[src/rtl/mips_pkg.sv]
// Shared widths and ALU operation codes for the MIPS execution datapath.
package mips_pkg;

  localparam int DATA_W = 32;
  localparam int REG_AW = 5;
  localparam int NREGS  = 1 << REG_AW;

  localparam logic [2:0] ALU_ADD = 3'd0;
  localparam logic [2:0] ALU_SUB = 3'd1;
  localparam logic [2:0] ALU_AND = 3'd2;
  localparam logic [2:0] ALU_OR  = 3'd3;
  localparam logic [2:0] ALU_SLL = 3'd4;
  localparam logic [2:0] ALU_SRL = 3'd5;
  localparam logic [2:0] ALU_NOR = 3'd6;
  localparam logic [2:0] ALU_SLT = 3'd7;

endpackage

[src/rtl/mips_alu.sv]
// Combinational 32-bit MIPS integer ALU; shifts take their distance from shamt
// and operate on operand B only.
module mips_alu
  import mips_pkg::*;
#(
  parameter int W = DATA_W
) (
  input  logic [W-1:0] i_a,
  input  logic [W-1:0] i_b,
  input  logic [2:0]   i_op,
  input  logic [4:0]   i_shamt,
  output logic [W-1:0] o_y,
  output logic         o_zero
);

  logic w_lt;

  assign w_lt = $signed(i_a) < $signed(i_b);

  always_comb begin
    o_y = '0;
    case (i_op)
      ALU_ADD: o_y = i_a + i_b;
      ALU_SUB: o_y = i_a - i_b;
      ALU_AND: o_y = i_a & i_b;
      ALU_OR:  o_y = i_a | i_b;
      ALU_SLL: o_y = i_b << i_shamt;
      ALU_SRL: o_y = i_b >> i_shamt;
      ALU_NOR: o_y = ~(i_a | i_b);
      ALU_SLT: o_y = {{(W-1){1'b0}}, w_lt};
      default: o_y = '0;
    endcase
  end

  assign o_zero = (o_y == '0);

endmodule

[src/rtl/mips_alu_regfile.sv]
// Execution-datapath core: 32x32 register file with write-first bypass on both
// read ports, alongside the standalone combinational ALU.
module mips_alu_regfile
  import mips_pkg::*;
#(
  parameter int DATA_W = mips_pkg::DATA_W,
  parameter int NREGS  = mips_pkg::NREGS
) (
  input  logic              clk,
  input  logic              rst_n,
  input  logic [4:0]        rs_addr,
  input  logic [4:0]        rt_addr,
  input  logic [4:0]        wr_addr,
  input  logic [DATA_W-1:0] wr_data,
  input  logic              wr_en,
  output logic [DATA_W-1:0] rd_data1,
  output logic [DATA_W-1:0] rd_data2,
  input  logic [DATA_W-1:0] alu_a,
  input  logic [DATA_W-1:0] alu_b,
  input  logic [2:0]        alu_op,
  input  logic [4:0]        shamt,
  output logic [DATA_W-1:0] alu_out,
  output logic              zero
);

  logic [DATA_W-1:0] r_regs [NREGS];
  logic              w_wr_live;

  // Writes to r0 are dropped so the bypass never forwards into it either.
  assign w_wr_live = wr_en && (wr_addr != '0);

  always_ff @(posedge clk) begin
    if (!rst_n) begin
      for (int i = 0; i < NREGS; i++) begin
        r_regs[i] <= '0;
      end
    end else if (w_wr_live) begin
      r_regs[wr_addr] <= wr_data;
    end
  end

  always_comb begin
    rd_data1 = r_regs[rs_addr];
    if (rs_addr == '0)
      rd_data1 = '0;
    else if (w_wr_live && (wr_addr == rs_addr))
      rd_data1 = wr_data;
  end

  always_comb begin
    rd_data2 = r_regs[rt_addr];
    if (rt_addr == '0)
      rd_data2 = '0;
    else if (w_wr_live && (wr_addr == rt_addr))
      rd_data2 = wr_data;
  end

  mips_alu #(
    .W (DATA_W)
  ) u_alu (
    .i_a     (alu_a),
    .i_b     (alu_b),
    .i_op    (alu_op),
    .i_shamt (shamt),
    .o_y     (alu_out),
    .o_zero  (zero)
  );

endmodule

[config.mk]
export PLATFORM = asap7
export DESIGN_NAME = mips_alu_regfile
export DESIGN_NICKNAME = d
export VERILOG_FILES = /design/src/rtl/mips_pkg.sv /design/src/rtl/mips_alu.sv /design/src/rtl/mips_alu_regfile.sv
export SDC_FILE = /design/constraint.sdc
export NUM_CORES = 2
export LEC_CHECK = 0
export ABC_AREA = 1
export BUFFER_PORTS_ARGS = -buffer_cell BUFx2_ASAP7_75t_R
export CAP_MARGIN = 25
export CORE_ASPECT_RATIO = 1.75
export CORE_MARGIN = 1
export CORE_UTILIZATION = 35
export CORNER = TC
export CTS_BUF_LIST = BUFx16f_ASAP7_75t_R
export CTS_CLUSTER_SIZE = 24
export DETAILED_ROUTE_END_ITERATION = 16
export GPL_ROUTABILITY_DRIVEN = 0
export PLACE_DENSITY_LB_ADDON = 0.12
export SLEW_MARGIN = 20
export SYNTH_ARGS = -nofsm -noshare
export SYNTH_HDL_FRONTEND = slang
export SYNTH_SLANG_ARGS = --single-unit
[constraint.sdc]
# times in ps, capacitances in fF
create_clock -name clk -period 870 [get_ports clk]
set_input_delay 87 -clock clk [delete_from_list [all_inputs] [get_ports clk]]
set_output_delay 87 -clock clk [all_outputs]
set_load 3 [all_outputs]
==> flow_metrics.tcl <==
set metrics [dict create \
    synth_warnings 1 \
    ctsLongestPathBuffers 3 \
    wirelength_m2_mm 12.66 \
    avgSynthCellArea_um2 0.1181 \
    final_util_pct 35.56 \
    drc 0 \
    core_area_mm2 0.002710 \
    wl_m3_mm 23.23 \
    h-tree-depth 2 \
    dieArea_mm2 0.002936 \
    clkSlewWorstSetupHoldPaths_ps 19 \
    grt_start_max_net_pins 109 \
    crit_path_end_kind "primary output" \
    multi_input_area_um2 538.7 \
    clk_latency_ps 92 \
    final-seq-area_um2 289.3 \
    drive_gt1_share_pct 21.64 \
    crit_buf_inv 5 \
    worstPathRequired_ps 783 \
    pre_cts_slack_ps 156.3 \
    vias_per_cell 10.37 \
    ys_ff_latch 992 \
    hold_path_class "input port to register" \
    cts_resized 0 \
    path_cells "BUFx2 -> INVx1 -> AND3x1 -> INVx1 -> BUFx3 -> AO21x1 -> OAI21x1 -> NOR2x1 -> OAI21x1 -> NOR2x1 -> OAI21x1 -> NOR2x1 -> NAND2x1 -> NOR2x1 -> NAND2x1 -> NOR3x1 -> BUFx2" \
    largest_register_ffs 992 \
    r2r_start "r_regs[14][2]" \
    worstSetupPathType "input port to primary output" \
    final_design_area_no_fill_um2 963.7 \
    cts_hold_buf 0 \
    max_freq_mhz 1377 \
    final_common_cell "INVx1" \
    ys_types 41 \
    vdd_drop_max_mv 2.727 \
    route.m4.wl_mm 4.685 \
    period_share_pct 83.47 \
    endpoint "zero" \
    areaGrowthSynthToFinish_pct 1.384 \
    synth_top_area_share_pct 30.43 \
    rsz0062_at_grt "no" \
    reg2reg_slack_ps 756 \
    row_count 255 \
    synth_top_area_cell "DFFHQNx1" \
    crit_fanout 17 \
    syn_nets 8170 \
    syn_inst 8046 \
    critical_path.top_delay_family "buffers and inverters" \
    hold_viol 0 \
    numCtsBuffers 49 \
    cts_sinks 992 \
    first_global_vias 70977 \
    synth_area_um2 950.5 \
    grt_overflow 0 \
    slew_violations 0 \
    pin_count 219 \
    ys_seq_area_share_pct 30.43 \
    finalWorstSetupSlack_ps 143.8 \
    grtUsageTotal_pct 16.80 \
    die_h_um 70.94 \
    hold_slack_ps 59.80 \
    slew_headroom_pct 17.21 \
    via_count 86026 \
    place_area_um2 939.7 \
    cts_tree "built" \
    place_hpwl_mm 26.61 \
    routed_wirelength_mm 43.11 \
    p_total_mw 3.052 \
    slowest_stage "INVx1" \
    worst_slew_pin_slew_ps 264.9 \
    critPathMaxStageDelay_ps 119 \
    finalNetCount 7754 \
    layout_min_cycle_time_ps 726.2 \
    drtIter0Drc 2115 \
    postCtsSetupBuffers 0 \
    clock_skew_ps 0 \
    crit_arrival_ps 639 \
    largest-register "r_regs" \
    numPortBuffers 218 \
    r2r.worst_path.cells 2 \
    wl_per_cell_um 5.199 \
    setup_viol 0 \
    r2r_end "r_regs[14][2]" \
    path_depth 17 \
    p_leak_nw 801.3 \
    n_antenna_cell 0 \
    powerDensity_mw_per_mm2 3167 \
    grt_pass1_wl_mm 56.32 \
    n_fill_cell 13393 \
    setup_tns_ps 0 \
    crit_start "alu_op[0]" \
    die_w_um 41.39 \
    layout_common_cells "INVx1, AO32x1, DFFHQNx1, OA21x2, NAND2x1" \
    initial_core_util_pct 35.07 \
    firstDrtPassIters 4 \
    maxCapViolations 0 \
    crit_top_cell "NOR2x1" \
    drtAntennaViolNets 0 \
    placed_cells 8201 \
    ys_top_cells_by_area "DFFHQNx1, AO32x1, OA21x2" \
    cts_root_buffer "BUFx16f" \
    status "finished, final reports clean" \
    top_regs "r_regs (992)" \
    final_cells 8292 \
    worstSetupStartpointType "input port" \
]
[how the worst min path moves through the flow]
stage | start | to | slack, ps | depth (start not counted)
6_report | wr_data[17] | r_regs[6][17] | 60 | 2
4_1_cts | wr_data[17] | r_regs[6][17] | 45 | 2
2_1_floorplan | r_regs[17][17] | r_regs[17][17] | 62 | 2
5_1_grt | wr_data[29] | r_regs[17][29] | 53 | 2
3_3_place_gp | r_regs[21][17] | r_regs[21][17] | 63 | 2
3_5_place_dp | r_regs[21][20] | r_regs[21][20] | 64 | 2
[cells by family (layout without fill, tap and decap cells)]
family / count (synthesis) / after routing / synth area share, %
AO/OA/AOI/OAI: 3657 / 3657 / 44.24
buffers and inverters: 2177 / 1785 / 12.89
AND/OR/NAND/NOR: 1149 / 1149 / 11.24
flip-flops: 992 / 992 / 30.43
XOR/XNOR: 66 / 66 / 1.115
adder cells (fa/ha/maj): 5 / 5 / 0.08436
[report_power, final]
part	total, mW	switching, mW	internal (mW)
clock network	0.925	0.498	0.427
registers	1.37	0.00359	1.36
logic	0.761	0.517	0.243
total	3.05	1.02	2.03
[cell usage after synthesis, drive strengths merged]
cell / n
INV: 1298
AO32: 1066
DFFHQN: 992
OA21: 887
BUF: 879
NAND2: 533
OAI21: 448
AO21: 377
NOR2: 289
AOI21: 287
AO221: 240
AO22: 206
AND2: 99
AND3: 83
AOI221: 69
XNOR2: 34
NAND3: 32
XOR2: 32
AND5: 31
OR3: 28
OAI22: 25
OR2: 21
OA211: 19
NOR3: 18
OA22: 18
AND4: 13
AOI22: 11
AOI211: 4
MAJ: 3
FA: 2
OR4: 1
OR5: 1
[metal layers]
layer,up-vias,track usage [%],part of all wire [%]
M2,49460,31.61,29
M6,12,0.01052,0.0093
M5,14,5.956,5.6
M7,-,0.3636,0.25
M1,28123,-,-
M4,881,4.042,11
M3,7536,39.00,54
[final cells by class]
cell class | instances | share of cell area [%]
Sequential cell | 992 | 30.02
Inverter | 1298 | 5.958
Clock buffer | 53 | 1.764
Tap cell | 638 | 1.931
Multi-Input combinational cell | 4877 | 55.90
Clock inverter | 22 | 0.1468
Timing Repair Buffer | 412 | 4.283
Power figures use the tool's default switching activity.
